**src/rtl/cpu_fetch_pkg.sv**
```systemverilog
// Shared types and constants for the CPU instruction fetch path.
package cpu_fetch_pkg;

  typedef enum logic {
    IDLE = 1'b0,
    REQ  = 1'b1
  } fetch_state_e;

  localparam int BYTES_PER_INSTR = 4;
  localparam int BYTE_IDX_W = $clog2(BYTES_PER_INSTR);
  localparam logic [31:0] NOP_INSTR_DEFAULT = 32'h0000_0000;

endpackage

```
**src/rtl/instr_fetch_unit_if.sv**
```systemverilog
// Byte-wide instruction memory port between the fetch unit (master) and memory (slave).
interface instr_fetch_unit_if #(
  parameter int ADDR_W = 10
) ();
  // Handshake: MEM_READ/MEM_ADDRESS are held stable until an edge with MEM_ACK=1,
  // which transfers MEM_READDATA for that address; MEM_ACK with MEM_READ=0 is ignored.
  logic              MEM_READ;
  logic [ADDR_W-1:0] MEM_ADDRESS;
  logic [7:0]        MEM_READDATA;
  logic              MEM_ACK;

  modport master (
    output MEM_READ,
    output MEM_ADDRESS,
    input  MEM_READDATA,
    input  MEM_ACK
  );

  modport slave (
    input  MEM_READ,
    input  MEM_ADDRESS,
    output MEM_READDATA,
    output MEM_ACK
  );
endinterface

```
**src/rtl/instr_byte_assembler.sv**
```systemverilog
// Collects four little-endian bytes into a 32-bit word; done_o flags the final byte.
module instr_byte_assembler
  import cpu_fetch_pkg::*;
(
  input  logic                  clk_i,
  input  logic                  rst_ni,
  input  logic                  load_i,
  input  logic                  clr_i,
  input  logic [7:0]            byte_i,
  output logic [BYTE_IDX_W-1:0] k_o,
  output logic [31:0]           word_o,
  output logic                  done_o
);

  logic [BYTE_IDX_W-1:0] k_q;
  logic [31:0]           asm_q;

  assign k_o    = k_q;
  assign done_o = load_i && (k_q == BYTE_IDX_W'(BYTES_PER_INSTR - 1));

  // Word as it will look once the byte on byte_i lands in its lane.
  always_comb begin
    word_o = asm_q;
    word_o[{k_q, 3'b000} +: 8] = byte_i;
  end

  always_ff @(posedge clk_i or negedge rst_ni) begin
    if (!rst_ni) begin
      k_q   <= '0;
      asm_q <= '0;
    end else if (clr_i) begin
      k_q   <= '0;
      asm_q <= '0;
    end else if (load_i) begin
      asm_q[{k_q, 3'b000} +: 8] <= byte_i;
      k_q                      <= k_q + 1'b1;
    end
  end

endmodule

```
**src/rtl/instr_fetch_unit.sv**
```systemverilog
// Instruction fetch unit: turns the CPU PC into four byte reads and stalls the CPU via BUSYWAIT.
module instr_fetch_unit
  import cpu_fetch_pkg::*;
#(
  parameter int          ADDR_W    = 10,
  parameter logic [31:0] NOP_INSTR = NOP_INSTR_DEFAULT
) (
  input  logic                CLK,
  input  logic                RESET,
  input  logic [31:0]         PC,
  output logic [31:0]         INSTRUCTION,
  output logic                BUSYWAIT,
  output logic                FETCH_ERR,
  instr_fetch_unit_if.master  mem,
  output fetch_state_e        dbg_state_o
);

  fetch_state_e      state_q;
  logic              valid_q;
  logic [31:0]       tag_q;
  logic [31:0]       instr_q;
  logic [ADDR_W-1:0] base_q;
  logic [ADDR_W-1:0] addr_q;
  logic              read_q;
  logic              err_q;

  logic                  hit;
  logic                  pc_bad;
  logic                  pc_moved;
  logic                  byte_ld;
  logic                  asm_clr;
  logic                  asm_done;
  logic [BYTE_IDX_W-1:0] k;
  logic [31:0]           asm_word;

  assign hit      = valid_q && (PC == tag_q);
  assign pc_bad   = (PC[1:0] != 2'b00) || (PC[31:ADDR_W] != '0);
  assign pc_moved = (PC != {{(32-ADDR_W){1'b0}}, base_q});
  assign byte_ld  = (state_q == REQ) && mem.MEM_ACK;
  // A PC change is only acted on when the outstanding byte is acknowledged.
  assign asm_clr  = byte_ld && pc_moved;

  assign BUSYWAIT        = !(hit && (state_q == IDLE));
  assign INSTRUCTION     = instr_q;
  assign FETCH_ERR       = err_q;
  assign mem.MEM_READ    = read_q;
  assign mem.MEM_ADDRESS = addr_q;
  assign dbg_state_o     = state_q;

  instr_byte_assembler u_asm (
    .clk_i  (CLK),
    .rst_ni (RESET),
    .load_i (byte_ld),
    .clr_i  (asm_clr),
    .byte_i (mem.MEM_READDATA),
    .k_o    (k),
    .word_o (asm_word),
    .done_o (asm_done)
  );

  always_ff @(posedge CLK or negedge RESET) begin
    if (!RESET) begin
      state_q <= IDLE;
      valid_q <= 1'b0;
      tag_q   <= '0;
      instr_q <= '0;
      base_q  <= '0;
      addr_q  <= '0;
      read_q  <= 1'b0;
      err_q   <= 1'b0;
    end else begin
      case (state_q)
        IDLE: begin
          if (!hit) begin
            if (pc_bad) begin
              instr_q <= NOP_INSTR;
              err_q   <= 1'b1;
              tag_q   <= PC;
              valid_q <= 1'b1;
            end else begin
              err_q   <= 1'b0;
              base_q  <= PC[ADDR_W-1:0];
              addr_q  <= PC[ADDR_W-1:0];
              read_q  <= 1'b1;
              state_q <= REQ;
            end
          end
        end
        REQ: begin
          if (byte_ld) begin
            if (pc_moved) begin
              valid_q <= 1'b0;
              read_q  <= 1'b0;
              state_q <= IDLE;
            end else if (asm_done) begin
              instr_q <= asm_word;
              tag_q   <= {{(32-ADDR_W){1'b0}}, base_q};
              valid_q <= 1'b1;
              read_q  <= 1'b0;
              state_q <= IDLE;
            end else begin
              addr_q <= base_q + ADDR_W'(k) + ADDR_W'(1);
            end
          end
        end
        default: state_q <= IDLE;
      endcase
    end
  end

endmodule

```
**src/flat_wrapper.sv**
```systemverilog
// flat-port wrapper written by rule: the top's interface ports become plain ports
module instr_fetch_unit_flat import cpu_fetch_pkg::*;
#(
  parameter int          ADDR_W    = 10,
  parameter logic [31:0] NOP_INSTR = NOP_INSTR_DEFAULT
)
  (CLK, RESET, PC, INSTRUCTION, BUSYWAIT, FETCH_ERR, dbg_state_o, mem_MEM_READ, mem_MEM_ADDRESS, mem_MEM_READDATA, mem_MEM_ACK);
  instr_fetch_unit_if #(.ADDR_W(ADDR_W)) mem_i ();
  input  logic CLK;
  input  logic RESET;
  input  logic [31:0] PC;
  output logic [31:0] INSTRUCTION;
  output logic BUSYWAIT;
  output logic FETCH_ERR;
  output fetch_state_e dbg_state_o;
  output wire logic [$bits(mem_i.MEM_READ)-1:0] mem_MEM_READ;
  output wire logic [$bits(mem_i.MEM_ADDRESS)-1:0] mem_MEM_ADDRESS;
  input wire logic [$bits(mem_i.MEM_READDATA)-1:0] mem_MEM_READDATA;
  input wire logic [$bits(mem_i.MEM_ACK)-1:0] mem_MEM_ACK;
  assign mem_MEM_READ = mem_i.MEM_READ;
  assign mem_MEM_ADDRESS = mem_i.MEM_ADDRESS;
  assign mem_i.MEM_READDATA = mem_MEM_READDATA;
  assign mem_i.MEM_ACK = mem_MEM_ACK;
  instr_fetch_unit #(.ADDR_W(ADDR_W), .NOP_INSTR(NOP_INSTR)) u_core (.CLK(CLK), .RESET(RESET), .PC(PC), .INSTRUCTION(INSTRUCTION), .BUSYWAIT(BUSYWAIT), .FETCH_ERR(FETCH_ERR), .mem(mem_i), .dbg_state_o(dbg_state_o));
endmodule
```
**config.mk**
```make
export PLATFORM = asap7
export DESIGN_NAME = instr_fetch_unit_flat
export DESIGN_NICKNAME = d
export VERILOG_FILES = /design/src/rtl/cpu_fetch_pkg.sv /design/src/rtl/instr_fetch_unit_if.sv /design/src/rtl/instr_byte_assembler.sv /design/src/rtl/instr_fetch_unit.sv /design/src/flat_wrapper.sv
export SDC_FILE = /design/constraint.sdc
export NUM_CORES = 1
export LEC_CHECK = 0
export ABC_AREA = 1
export BUFFER_PORTS_ARGS = -buffer_cell BUFx4_ASAP7_75t_R
export CORE_MARGIN = 1.5
export CORE_UTILIZATION = 40
export CORNER = BC
export CTS_BUF_LIST = BUFx8_ASAP7_75t_R BUFx16f_ASAP7_75t_R
export DETAILED_ROUTE_END_ITERATION = 10
export PLACE_DENSITY_LB_ADDON = 0.2
export RECOVER_POWER = 50
export SYNTH_ARGS = -nofsm -noshare
export SYNTH_HDL_FRONTEND = slang
export SYNTH_SLANG_ARGS = --single-unit
```
**constraint.sdc**
```tcl
# times in ps, capacitances in fF
create_clock -name CLK -period 320 [get_ports CLK]
set_input_delay 64 -clock CLK [delete_from_list [all_inputs] [get_ports CLK]]
set_output_delay 64 -clock CLK [all_outputs]
set_load 5 [all_outputs]
```
**asap7_excerpts/config.mk**
```make
# Excerpt of asap7/config.mk
# A value set with ?= is a default, which the design's own settings replace.
export DONT_USE_CELLS          = *x1p*_ASAP7* *xp*_ASAP7*
export DONT_USE_CELLS          += SDF* ICG*
export IO_PLACER_H             ?= M4
export IO_PLACER_V             ?= M5
export PLACE_DENSITY ?= 0.60
export MIN_ROUTING_LAYER       ?= M2
export MIN_CLK_ROUTING_LAYER   ?= M4
export MAX_ROUTING_LAYER       ?= M7
```
**asap7_excerpts/tech.lef**
```lef
# Excerpt of asap7/lef/asap7_tech_1x_201209.lef
LAYER M1
  TYPE ROUTING ;
  DIRECTION VERTICAL ;
  PITCH 0.036 ;
  WIDTH 0.018 ;
END M1
LAYER M2
  TYPE ROUTING ;
  DIRECTION HORIZONTAL ;
  WIDTH 0.018 ;
  PITCH 0.045 0.036 ;
END M2
LAYER M3
  TYPE ROUTING ;
  DIRECTION VERTICAL ;
  PITCH 0.036 ;
  WIDTH 0.018 ;
END M3
LAYER M4
  TYPE ROUTING ;
  DIRECTION HORIZONTAL ;
  PITCH 0.048 ;
  WIDTH 0.024 ;
END M4
LAYER M5
  TYPE ROUTING ;
  DIRECTION VERTICAL ;
  PITCH 0.048 ;
  WIDTH 0.024 ;
END M5
LAYER M6
  TYPE ROUTING ;
  DIRECTION HORIZONTAL ;
  PITCH 0.064 ;
  WIDTH 0.032 ;
END M6
LAYER M7
  TYPE ROUTING ;
  DIRECTION VERTICAL ;
  PITCH 0.064 ;
  WIDTH 0.032 ;
  TYPE ROUTING ;
  DIRECTION VERTICAL ;
END M7
# Excerpt of asap7/lef/asap7sc7p5t_28_R_1x_220121a.lef
SITE asap7sc7p5t
  CLASS CORE ;
  SIZE 0.054 BY 0.270 ;
END asap7sc7p5t
```
**asap7_excerpts/setRC.tcl**
```tcl
# Excerpt of asap7/setRC.tcl
# kohm/um and fF/um, for estimates until the routed wires are extracted.
set_layer_rc -layer M2 -resistance 4.62311E-02 -capacitance 1.84542E-01
set_layer_rc -layer M3 -resistance 3.63251E-02 -capacitance 1.53955E-01
set_layer_rc -layer M4 -resistance 2.03083E-02 -capacitance 1.89434E-01
set_layer_rc -layer M5 -resistance 1.93005E-02 -capacitance 1.71593E-01
set_layer_rc -layer M6 -resistance 1.18619E-02 -capacitance 1.76146E-01
set_layer_rc -layer M7 -resistance 1.25311E-02 -capacitance 1.47030E-01
set_wire_rc -signal -resistance 3.23151E-02 -capacitance 1.73323E-01
set_wire_rc -clock -resistance 5.13971E-02 -capacitance 1.44549E-01
```
**asap7_excerpts/cells.lib**
```liberty
/* An excerpt, not the whole library; the values are those that the flow read. Cells: for some kinds
   of gate, the type with the most instances after synthesis (run 1). It also covers part of the
   worst setup path after layout (run 1). Some of that path's arcs have their delay table, with only
   the index points near the path's slews and loads. Further tables are examples, with their first
   few index points only. Units and nominal conditions, the same in each file, are given once. Other
   cells, attributes and tables are omitted. */
/* asap7/lib/NLDM/asap7sc7p5t_INVBUF_RVT_FF_nldm_220122.lib.gz */
library (asap7sc7p5t_INVBUF_RVT_FF_nldm_211120) {
  delay_model : table_lookup;
  capacitive_load_unit (1,ff);
  leakage_power_unit : "1pW";
  time_unit : "1ps";
  voltage_unit : "1V";
  nom_temperature : 0;
  nom_voltage : 0.77;
  operating_conditions (PVT_0P77V_0C) {
    process : 1;
    temperature : 0;
    voltage : 0.77;
  }
  lu_table_template (delay_template_7x7_x1) {
    variable_1 : input_net_transition;
    variable_2 : total_output_net_capacitance;
  }
  cell (BUFx4_ASAP7_75t_R) {
    area : 0.10206;
    pin (Y) {
      direction : output;
      function : "A";
      max_capacitance : 184.32;
      timing () {
        related_pin : "A";
        timing_sense : positive_unate;
        timing_type : combinational;
        cell_rise (delay_template_7x7_x1) {
          index_1 ("20, 40, 80");
          index_2 ("2.88, 5.76, 11.52");
          values ( \
            "22.6094, 25.2545, 29.7397", \
            "27.7883, 30.476, 35.002", \
            "34.7753, 37.6131, 42.2646" \
          );
        }
      }
    }
    pin (A) {
      direction : input;
      capacitance : 0.581966;
    }
  }
  cell (BUFx6f_ASAP7_75t_R) {
    area : 0.1458;
    pin (Y) {
      direction : output;
      function : "A";
      max_capacitance : 184.32;
      timing () {
        related_pin : "A";
        timing_sense : positive_unate;
        timing_type : combinational;
        cell_fall (delay_template_7x7_x1) {
          index_1 ("20, 40");
          index_2 ("23.04, 46.08, 92.16, 184.32");
          values ( \
            "25.6444, 34.9128, 53.1437, 89.5148", \
            "30.38, 39.6808, 57.9089, 94.2168" \
          );
        }
      }
    }
    pin (A) {
      direction : input;
      capacitance : 1.33316;
    }
  }
  cell (INVx1_ASAP7_75t_R) {
    area : 0.04374;
    leakage_power () {
      value : 32.6162;
    }
    pin (Y) {
      direction : output;
      function : "!A";
      max_capacitance : 46.08;
      timing () {
        related_pin : "A";
        timing_sense : negative_unate;
        timing_type : combinational;
        cell_rise (delay_template_7x7_x1) {
          index_1 ("20, 40, 80, 160");
          index_2 ("5.76, 11.52");
          values ( \
            "23.6779, 38.7117", \
            "30.6086, 45.8807", \
            "41.2033, 59.6935", \
            "55.8996, 80.5968" \
          );
        }
      }
    }
    pin (A) {
      direction : input;
      capacitance : 0.683716;
    }
  }
}
/* asap7/lib/NLDM/asap7sc7p5t_OA_RVT_FF_nldm_211120.lib.gz */
library (asap7sc7p5t_OA_RVT_FF_nldm_211120) {
  cell (OAI21x1_ASAP7_75t_R) {
    area : 0.11664;
    leakage_power () {
      value : 91.5746;
    }
    pin (Y) {
      direction : output;
      function : "(!A1 * !A2) + (!B)";
      max_capacitance : 46.08;
    }
    pin (A1) {
      direction : input;
      capacitance : 1.23921;
    }
    pin (A2) {
      direction : input;
      capacitance : 1.07892;
    }
    pin (B) {
      direction : input;
      capacitance : 1.37889;
    }
  }
}
/* asap7/lib/NLDM/asap7sc7p5t_SIMPLE_RVT_FF_nldm_211120.lib.gz */
library (asap7sc7p5t_SIMPLE_RVT_FF_nldm_250407) {
  cell (NAND2x2_ASAP7_75t_R) {
    area : 0.1458;
    cell_leakage_power : 146.047;
    leakage_power () {
      value : 146.047;
    }
    pin (Y) {
      direction : output;
      function : "(!A) + (!B)";
      max_capacitance : 92.16;
    }
    pin (A) {
      direction : input;
      capacitance : 2.09909;
    }
    pin (B) {
      direction : input;
      capacitance : 2.22176;
    }
  }
  cell (NOR2x1_ASAP7_75t_R) {
    area : 0.08748;
    cell_leakage_power : 45.8729;
    leakage_power () {
      value : 45.8729;
    }
    pin (Y) {
      direction : output;
      function : "(!A * !B)";
      max_capacitance : 46.08;
    }
    pin (A) {
      direction : input;
      capacitance : 1.08944;
    }
    pin (B) {
      direction : input;
      capacitance : 1.10419;
    }
  }
}
/* asap7/lib/NLDM/asap7sc7p5t_SEQ_RVT_FF_nldm_220123.lib */
library (asap7sc7p5t_SEQ_RVT_FF_nldm_220123) {
  lu_table_template (delay_template_7x7) {
    variable_1 : input_net_transition;
    variable_2 : total_output_net_capacitance;
  }
  power_lut_template (passive_power_template_7x1) {
    variable_1 : input_transition_time;
  }
  cell (DFFASRHQNx1_ASAP7_75t_R) {
    area : 0.37908;
    leakage_power () {
      value : 190.671;
    }
    pin (QN) {
      direction : output;
      function : "IQN";
      max_capacitance : 46.08;
      timing () {
        related_pin : "CLK";
        timing_sense : non_unate;
        timing_type : rising_edge;
        cell_fall (delay_template_7x7) {
          index_1 ("5, 10, 20");
          index_2 ("1.44, 2.88");
          values ( \
            "40.4407, 46.7566", \
            "41.9779, 48.2945", \
            "44.7739, 51.0991" \
          );
        }
      }
    }
    pin (CLK) {
      direction : input;
      capacitance : 0.503152;
      internal_power () {
        when : "(!D * !RESETN * !SETN * !QN)";
        rise_power (passive_power_template_7x1) {
          index_1 ("5, 10");
          values ( \
            "0.3345, 0.32966" \
          );
        }
      }
    }
    pin (D) {
      direction : input;
      capacitance : 0.623429;
    }
    pin (RESETN) {
      direction : input;
      capacitance : 0.802909;
    }
    pin (SETN) {
      direction : input;
      capacitance : 1.16446;
    }
    ff (IQN,IQNN) {
      clear : "!SETN";
      clocked_on : "CLK";
      next_state : "!D";
      preset : "!RESETN";
    }
  }
}
```
# Cells and area after synthesis (run 1), for the excerpt's cell types
# synth_cell_usage
cell_type	n	total_area_um2
INVx1	124	5.424
NAND2x2	123	17.933
DFFASRHQNx1	122	46.248
NOR2x1	90	7.873
OAI21x1	88	10.264
BUFx6f	5	0.729
types not in the excerpt (32)	392	42.749
all cells	944	131.220

# Slew, load and delay along the final worst setup path (run 1)
# With extracted wires. A load is pins plus wire; the timer also models wire resistance, so a delay can differ from the table's value at that load.
# layout_path_start
path_kind	reg-to-output
launch_clk_at_ps	58.5
# layout_arcs
cell_type	arc	edges	wire_delay_in_ps	input_slew_ps	load_fF	arc_delay_ps	t_out_ps
DFFASRHQNx1	CLK->QN	rise->fall	0.0	11.3	2.68	47.7	106.1
BUFx6f	A->Y	fall->fall	0.2	26.2	65.43	35.0	141.4
INVx1	A->Y	fall->rise	10.3	74.3	10.03	52.2	203.9
BUFx4	A->Y	rise->rise	2.3	77.1	5.16	36.3	242.4
# layout_capture
arrival_time_ps	243.0
required_time_ps	256.0
setup_slack_ps	13.0

==> results of run 1 <==
[Yosys cell counts (2+ instances only)]
cell type / instances
OR5x1: 2
OAI21x1: 88
DFFASRHQNx1: 122
OAI22x1: 35
AND2x2: 35
BUFx6f: 5
BUFx4f: 3
XNOR2x2: 4
AO22x1: 4
OR4x1: 2
NOR2x1: 90
NAND2x2: 123
AO21x1: 49
XOR2x2: 38
OA21x2: 3
OA22x2: 2
INVx1: 124
BUFx2: 32
AOI22x1: 10
NOR3x1: 2
AND4x1: 2
AND3x1: 32
BUFx12f: 6
AOI21x1: 10
AND5x1: 2
NAND2x1: 88
BUFx3: 13
NAND3x1: 6
NOR2x2: 3
[cell families after synthesis]
kind of cell,share of synthesized area (%)
compound gates,18.0
fa+ha+maj,0.156
buf+inv,9.07
simple gates,32.3
flops,35.2
xor+xnor,5.27
other cells,0.0333
[path summary, 6_finish.rpt]
kind | end | slack (ps) | depth (start not counted)
hold reg to reg | u_core.u_asm.asm_q[9]$_DFFE_PN0P_ | 39 | 1
setup reg to reg | u_core.tag_q[18]$_DFFE_PN0P_ | 39 | 7
hold / removal | u_core.INSTRUCTION[9]$_DFFE_PN0P_ | 16 | 1
setup / recovery | dbg_state_o | 13 | 3
max in group asynchronous | u_core.tag_q[18]$_DFFE_PN0P_ | 165 | 2
min in group CLK | u_core.base_q[5]$_DFFE_PN0P_ | 26 | 3
[stage by stage]
| step | hold WS (ps) | utilization (%) | instances | total power, mW |
|---|---|---|---|---|
| 3_3_place_gp | 38.6 | 45.3 | 1243 | 1.30 |
| 4_1_cts | 11.9 | 47.4 | 1274 | 2.14 |
| 3_5_place_dp | 38.8 | 45.3 | 1243 | 1.31 |
| 6_report | 15.9 | 47.3 | 1274 | 2.13 |
| 5_1_grt | 21.0 | 47.3 | 1274 | 2.19 |
| 2_1_floorplan | 37.9 | - | 1065 | 1.19 |
[layout make-up]
class / count / share of cell area (%)
multi-input cells: 635 / 47.8
flip-flops and latches: 122 / 30.3
repair buffers: 106 / 7.72
inverters: 126 / 3.65
clock buffers: 18 / 3.59
tie cells: 122 / 3.50
well taps: 132 / 2.52
clock inverters: 13 / 0.889
[metal layers]
| layer | vias to the layer above | part of all wire, % |
|---|---|---|
| M7 | - | 0 |
| M3 | 346 | 47 |
| M4 | 77 | 6.9 |
| M5 | 0 | 2.8 |
| M1 | 3217 | - |
| M2 | 4710 | 43 |
| M6 | 0 | 0 |
[sequential cells by signal (all words and copies together) (netlist names)]
signal / flops
u_core.FETCH_ERR: 1
u_core.INSTRUCTION: 32
u_core.base_q: 10
u_core.dbg_state_o: 1
u_core.mem.MEM_ADDRESS: 10
u_core.mem.MEM_READ: 1
u_core.tag_q: 32
u_core.u_asm.asm_q: 32
u_core.u_asm.k_o: 2
u_core.valid_q: 1
[power by group through the flow]
stage | Clock, mW | Combinational (mW) | Sequential [mW]
CTS | 0.843 | 0.725 | 0.575
finish | 0.837 | 0.717 | 0.575
global placement | 0 | 0.722 | 0.582
global route | 0.865 | 0.751 | 0.579
floorplan | 0 | 0.610 | 0.575
detailed placement | 0 | 0.724 | 0.582
[cell usage in the layout (no fill, tap or decap), types with 35 or more instances in the layout]
cell type	synthesis	layout
AND2x2	35	35
TIEHIx1	1	122
INVx1	124	124
NAND2x1	88	88
OAI21x1	88	88
NOR2x1	90	90
BUFx4	0	87
DFFASRHQNx1	122	122
AO21x1	49	49
XOR2x2	38	38
OAI22x1	35	35
NAND2x2	123	123
==> results.tsv, run 1 <==
metric	value	unit
outcome	completed	
share of the synthesized area in the top cell type	35.2	%
signal arrival time at the worst endpoint	243	ps
Post-Synthesis Cells	944	
IO buf count	88	
Top FF cell, synth	DFFASRHQNx1	
CTS tree	done	
Area growth syn-to-layout	16.2	%
Final Hold Violating Endpoints	0	
WL M2	1170	um
CP max stage delay	52	ps
sequential fraction of design power	27.0	%
minimum clock period	307	ps
GRT overflow	0	
Worst-Skew Late Latency	67	ps
WL M4	186	um
Cell variety after synth	38	
global-route wire length before repair	4310	um
combinational share of power	33.7	%
RSZ-0062 raised after global routing	false	
Fillers	1662	
measured slew at the worst slew-check pin	169	ps
GP Congestion	0.556	
yosys warns	1	
startpoint types	flip-flop	
Initial Util	40.7	%
post-CTS sizing	0	
Seq/Total Area, Yosys	35.2	%
row count	66	
synthesized flop and latch total	122	
nets@finish	1174	
leading area contributor after synthesis	DFFASRHQNx1	
clk root buf	BUFx8	
crit path capture type	primary output	
CTS H-Tree Depth	4	
grt M3 use	13.9	%
share of cells above drive strength 1	30.5	%
Netlist Area Pre-Place	131	um^2
Die Width	21.1	um
Internal	1.33	mW
largest net degree at the start of global routing	67	
Reg clk slew, reported paths	11	ps
critical path startpoint	u_core.dbg_state_o$_DFF_PN0_	
DR vias/cell	6.55	
fmax	3260	MHz
antenna viol nets, final	0	
Die H	21.1	um
Routed WL	2710	um
period utilization	95.9	%
Max IR drop VDD	6.51	mV
Worst path slowest cell	INVx1	
PnR worst setup slack	13.0	ps
post-placement cell area	146	um^2
post-CTS setup buffer count	0	
overall routing resource usage	7.48	%
static leakage	87.2	nW
DRC viols	0	
Vias	8350	
Top Family by Delay on Critical Path	buffers and inverters	
Bufs and invs on worst path	3	
M3 WL post-DR	1280	um
setup_tns	0	ps
IO Count	89	
Req. time, crit path	256	ps
global routing usage on M4	1.99	%
Detailed Place HPWL	2000	um
Routed wire per std cell	2.12	um
worst slack at placement	23.7	ps
critical path cell sequence	BUFx6f -> INVx1 -> BUFx4	
Pins Over Slew Limit	0	
Final setup viols	0	
syn_area_per_cell	0.139	um^2
Crit Path Max Fanout	66	
area occupied by registers	46.2	um^2
routing usage on M2	18.7	%
TritonCTS Sinks	122	
sw frac	37.7	%
Layout Skew	13.9	ps
antenna diode count	0	
Post-CTS Hold Fix Bufs	0	
vias in the first global route	7847	
multi-input logic area	72.9	um^2
FFs w/ async S/R, synth	100	%
FF-to-FF Start	u_core.u_asm.k_o[1]$_DFFE_PN0P_	
first drt pass iteration count	4	
Slew headroom	47.3	%
First DRT Iteration DRCs	158	
P_sw	0.802	mW
# Max-Cap Violations	0	
critical path class	flip-flop to primary output	
CTS Buffer Depth	2	
global route hottest layer	M2	
hold crit path type	input port to asynchronous set/reset pin	
Area contributors post-synth	DFFASRHQNx1, NAND2x2, OAI21x1	
Core Area	322	um^2
pwr dens	14000	mW/mm^2
Design Area, Final	153	um^2
Clk pwr share	39.3	%
total CTS buffers	17	
die footprint	446	um^2
Power figures use the tool's default switching activity.
==> inputs of run 2 (changes only) <==
CTS_BUF_LIST = BUFx8_ASAP7_75t_R   (was BUFx8_ASAP7_75t_R BUFx16f_ASAP7_75t_R)
REMOVE_ABC_BUFFERS = 1   (was not set)
==> run 2 against run 1 <==
- clock power fell by 36%
- sequential power barely moved
- global-route usage rose by 0.27 points
- worst setup slack improved by 16 ps
- critical path type unchanged
- sequential share of layout area rose by 0.40 points
- critical path depth did not move
- clock-buffer cell count rose by 1
- final cell count rose by 0.47%
- hold slack improved by 22 ps
- register-to-register slack improved by 12 ps
- combinational power rose by 1%
- sequential cell count did not move
==> results.tsv, run 2 (synthesis results as in run 1) <==
metric	value	unit
fmax	3430	MHz
Vias	8419	
RR Endpoint	u_core.INSTRUCTION[30]$_DFFE_PN0P_	
DR vias/cell	6.58	
hold crit path type	input port to flip-flop	
overall routing resource usage	7.75	%
Core Area	322	um^2
signal arrival time at the worst endpoint	227	ps
Pins Over Slew Limit	0	
Design Area, Final	151	um^2
Die Width	21.1	um
vias in the first global route	8034	
placed cell count	1249	
CP max stage delay	52	ps
Detailed Place HPWL	2060	um
commonest non-fill, non-tap cell in the layout	INVx1	
First DRT Iteration DRCs	190	
TritonCTS Sinks	122	
FF-to-FF Start	u_core.base_q[4]$_DFFE_PN0P_	
CTS Buffer Depth	2	
largest net degree at the start of global routing	60	
Final setup viols	0	
Final Hold Violating Endpoints	0	
pwr dens	12200	mW/mm^2
antenna viol nets, final	0	
global-route wire length before repair	4410	um
Post-CTS Hold Fix Bufs	0	
Hold WS	38.0	ps
Routed WL	2810	um
Reg clk slew, reported paths	13	ps
measured slew at the worst slew-check pin	212	ps
share of cells above drive strength 1	30.7	%
Slew headroom	33.6	%
DRC viols	0	
Worst path slowest cell	INVx1	
antenna diode count	0	
Bufs and invs on worst path	3	
minimum clock period	291	ps
startpoint types	flip-flop	
total CTS buffers	17	
critical path cell sequence	BUFx6f -> INVx1 -> BUFx4	
R2R Setup Slk	51	ps
IO buf count	88	
GRT overflow	0	
critical path class	flip-flop to primary output	
post-placement cell area	146	um^2
min-delay src	PC[4]	
Crit Path Max Fanout	51	
most frequent cells in the layout	INVx1, NAND2x2, DFFASRHQNx1, TIEHIx1, NOR2x1	
row count	66	
die footprint	446	um^2
Req. time, crit path	256	ps
Util after Layout	46.7	%
# Max-Cap Violations	0	
Worst-Skew Late Latency	48	ps
cells on worst reg2reg path	9	
hold depth	3	
Hold Path End	u_core.base_q[4]$_DFFE_PN0P_	
CTS H-Tree Depth	4	
clk root buf	BUFx8	
Top Family by Delay on Critical Path	buffers and inverters	
static leakage	84.9	nW
Worst path depth	3	
first drt pass iteration count	2	
outcome	completed	
nets@finish	1180	
IO Count	89	
GP Congestion	0.562	
post-CTS sizing	0	
period utilization	91.1	%
post-CTS setup buffer count	0	
Layout Skew	3.49	ps
Routed wire per std cell	2.19	um
Die H	21.1	um
Max IR drop VDD	4.16	mV
crit path capture type	primary output	
Area growth syn-to-layout	14.7	%
RSZ-0062 raised after global routing	false	
fin cells	1280	
CTS tree	done	
Initial Util	40.7	%
## run 2: cell count changes in the layout (fill, tap and decap cells not counted), moves of 2 or more
cell     previous run  this run
BUFx3               8        11
INVx5               5         2
INVx1             124       126
BUFx8               2        19
BUFx6f              4         9
BUFx16f            16         0
## run 2: layout make-up
class	instances	area, um^2
Multi-Input combinational cell	635	73.0
Clock inverter	12	0.919
Fill cell	1769	172
Sequential cell	122	46.2
Clock buffer	19	3.32
Tap cell	132	3.85
Inverter	126	5.57
Timing Repair Buffer	112	12.2
Tie cell	122	5.34
## run 2: worst max-delay path by stage
stage	end	from
floorplan	u_core.INSTRUCTION[0]$_DFFE_PN0P_	u_core.dbg_state_o$_DFF_PN0_
global placement	u_core.INSTRUCTION[12]$_DFFE_PN0P_	PC[18]
detailed placement	u_core.INSTRUCTION[13]$_DFFE_PN0P_	PC[18]
CTS	BUSYWAIT	u_core.tag_q[11]$_DFFE_PN0P_
global route	BUSYWAIT	u_core.tag_q[11]$_DFFE_PN0P_
finish	dbg_state_o	u_core.dbg_state_o$_DFF_PN0_
## run 2: through the flow
step / worst slack, ps / setup TNS, ps / power, mW
6_report: 28.5 / 0 / 1.84
4_1_cts: 27.8 / 0 / 1.85
3_5_place_dp: 29.1 / 0 / 1.31
3_3_place_gp: 29.7 / 0 / 1.31
5_1_grt: 20.1 / 0 / 1.90
2_1_floorplan: -1166 / -93455 / 1.21
## run 2: layer usage
layer	global-route usage [%]	routed length (um)	part of all wire, %
M5	1.86	72	2.6
M4	2.37	197	7.0
M2	17.6	1110	40
M7	0	0	0
M3	15.9	1430	51
M6	0	0	0
## run 2: tightest hold or removal path: stages
cell and delay [ps]:
BUFx4 18, NAND2x1 10, OAI21x1 6
## run 2: power by group
group	leakage (nW)	total, mW	switching, mW	internal (mW)
clock network	3.53	0.537	0.252	0.286
logic	67.9	0.724	0.433	0.291
registers	13.4	0.574	0.0551	0.519
total	84.9	1.84	0.740	1.10
==> inputs of run 3 (changes only) <==
ABC_AREA = not set   (was 1)
==> run 3 against run 2 <==
- clock skew up 0.50 ps
- largest cell class unchanged
- combinational power down 45%
- highest routed layer unchanged
- critical path type unchanged
- worst setup slack worse by 24 ps
- utilization grew 2.4 points
==> results.tsv, run 3 <==
metric	value	unit
fmax	3170	MHz
synthesized flop and latch total	122	
compound-gate portion of the synthesized area	28.1	%
GP Congestion	0.569	
overall routing resource usage	8.36	%
Area growth syn-to-layout	20.0	%
FF-to-FF Start	u_core.tag_q[14]$_DFFE_PN0P_	
Final setup viols	0	
Routed WL	2830	um
signal arrival time at the worst endpoint	251	ps
Area contributors post-synth	DFFASRHQNx1, OAI22x1, OAI21x1	
most frequent cells in the layout	DFFASRHQNx1, TIEHIx1, INVx1	
measured slew at the worst slew-check pin	214	ps
top-count cell post-synth	DFFASRHQNx1	
Worst path slowest cell	DFFASRHQNx1	
die footprint	404	um^2
largest net degree at the start of global routing	68	
Initial Util	40.9	%
Post-Synthesis Cells	814	
hold crit path type	input port to flip-flop	
largest family of logic cells by synthesized area	compound AO/OA/AOI/OAI gates	
# Max-Cap Violations	0	
total CTS buffers	17	
global-route wire length before repair	4330	um
startpoint types	flip-flop	
PnR worst setup slack	4.70	ps
Detailed Place HPWL	2000	um
Max IR drop VDD	3.55	mV
static leakage	74.1	nW
antenna viol nets, final	0	
min-delay src	PC[29]	
nets@finish	1066	
antenna diode count	0	
Core Area	286	um^2
adder-cell share of the synthesized area	0.175	%
outcome	completed	
Worst-Skew Late Latency	50	ps
CP max stage delay	46	ps
Die H	20.1	um
leading area contributor after synthesis	DFFASRHQNx1	
Cell variety after synth	37	
Routed wire per std cell	2.44	um
Synth top cells by count	DFFASRHQNx1, INVx1, OAI22x1	
Layout Skew	3.98	ps
FFs w/ async S/R, synth	100	%
Slew headroom	33.0	%
Simple-Gate Fraction of Synth Area	18.1	%
GRT overflow	0	
CTS tree	done	
First DRT Iteration DRCs	151	
clk root buf	BUFx8	
Req. time, crit path	256	ps
pwr dens	10700	mW/mm^2
worst slack at placement	1.97	ps
Pins Over Slew Limit	0	
Seq/Total Area, Yosys	39.6	%
CTS H-Tree Depth	4	
vias in the first global route	7802	
Crit Path Max Fanout	2	
period utilization	98.5	%
Top FF cell, synth	DFFASRHQNx1	
critical path cell sequence	XNOR2x2 -> OR5x1 -> OR4x1 -> OR5x1 -> OR2x2 -> BUFx6f	
DR vias/cell	7.49	
share of cells above drive strength 1	30.6	%
hold depth	3	
M3 WL post-DR	1400	um
RR Endpoint	u_core.INSTRUCTION[26]$_DFFE_PN0P_	
syn_area_per_cell	0.144	um^2
setup_tns	0	ps
Vias	8678	
share of the synthesized area in the top cell type	39.6	%
first drt pass iteration count	4	
TritonCTS Sinks	122	
R2R Setup Slk	34	ps
minimum clock period	315	ps
DRC viols	0	
RSZ-0062 raised after global routing	true	
CTS Buffer Depth	2	
WL M2	1120	um
row count	62	
yosys warns	1	
Crit path top cell by count	OR5x1	
WL M4	232	um
crit path capture type	primary output	
Total Power	1.50	mW
Reg clk slew, reported paths	15	ps
IO buf count	88	
critical path class	flip-flop to primary output	
cells on worst reg2reg path	9	
Die Width	20.1	um
Netlist Area Pre-Place	117	um^2
Hold WS	31.4	ps
XOR/XNOR Fraction of Synth Area	4.55	%
Hold Path End	u_core.tag_q[29]$_DFFE_PN0P_	
critical path startpoint	u_core.tag_q[14]$_DFFE_PN0P_	
Final Hold Violating Endpoints	0	
IO Count	89	
-- run 3: cell types whose count changed in the layout (fill, tap and decap cells not counted), sizes merged, moves of 30 or more --
cell   before  now
OAI21      88   42
XOR2       38    4
NAND2     211   23
NOR2       93   30
OR3         0   52
OA22        2   32
OA21        3   34
INV       138  102
-- run 3: final cells by class --
cell class / count / area [um^2]
Fill cell: 1496 / 145
Multi-Input combinational cell: 518 / 59.5
Sequential cell: 122 / 46.2
Timing Repair Buffer: 143 / 14.2
Tie cell: 122 / 5.34
Inverter: 98 / 4.29
Clock inverter: 15 / 4.11
Tap cell: 124 / 3.62
Clock buffer: 17 / 2.97
-- run 3: kinds of logic (layout without fill, tap and decap cells) --
| kind of cell | count (synthesis) | count (layout) |
|---|---|---|
| simple gates | 227 | 227 |
| xor+xnor | 33 | 33 |
| compound gates | 257 | 257 |
| other cells | 1 | 122 |
| buf+inv | 173 | 273 |
| fa+ha+maj | 1 | 1 |
| flops | 122 | 122 |
-- run 3: through the flow --
| stage | area (um^2) | instances | utilization, % |
|---|---|---|---|
| final | 140 | 1159 | 49.1 |
| after global routing | 140 | 1159 | 49.1 |
| after CTS | 140 | 1158 | 49.1 |
| after detailed placement | 132 | 1113 | 46.2 |
| after global placement | 132 | 1113 | 46.2 |
| after floorplan | 115 | 860 | - |
-- run 3: what timing repair did --
action,in CTS,in global routing
endpoints found under the hold margin,0,0
pin swaps,7,5
setup buffers,13,1
gates resized for setup,2,0
endpoints found under the setup margin,1,1
hold buffers,0,0
-- run 3: worst max-delay path by stage --
stage	to	slack, ps	depth (start not counted)
floorplan	u_core.tag_q[10]$_DFFE_PN0P_	-437	6
global placement	BUSYWAIT	2	7
detailed placement	BUSYWAIT	2	7
CTS	BUSYWAIT	2	6
global route	BUSYWAIT	-3	6
finish	BUSYWAIT	5	6
-- run 3: per-layer routing --
| metal | up-vias | share of wire, % | GRT usage [%] |
|---|---|---|---|
| M7 | - | 0 | 0 |
| M1 | 3189 | - | - |
| M6 | 0 | 0 | 0 |
| M5 | 0 | 2.6 | 1.92 |
| M4 | 67 | 8.2 | 2.31 |
| M3 | 526 | 50 | 16.7 |
| M2 | 4896 | 40 | 19.8 |
-- run 3: critical path, delay by kind of cell (launching register included) --
kind | cells | cell delay [ps]
simple gates | 4 | 113
flops | 1 | 46
xor+xnor | 1 | 27
buf+inv | 1 | 14
-- run 3: report_power, final --
group          switching [mW]  leakage (nW)  internal (mW)
logic                   0.212          56.6          0.182
registers              0.0448          13.3          0.448
clock network           0.325          4.21          0.289
total                   0.582          74.1          0.920
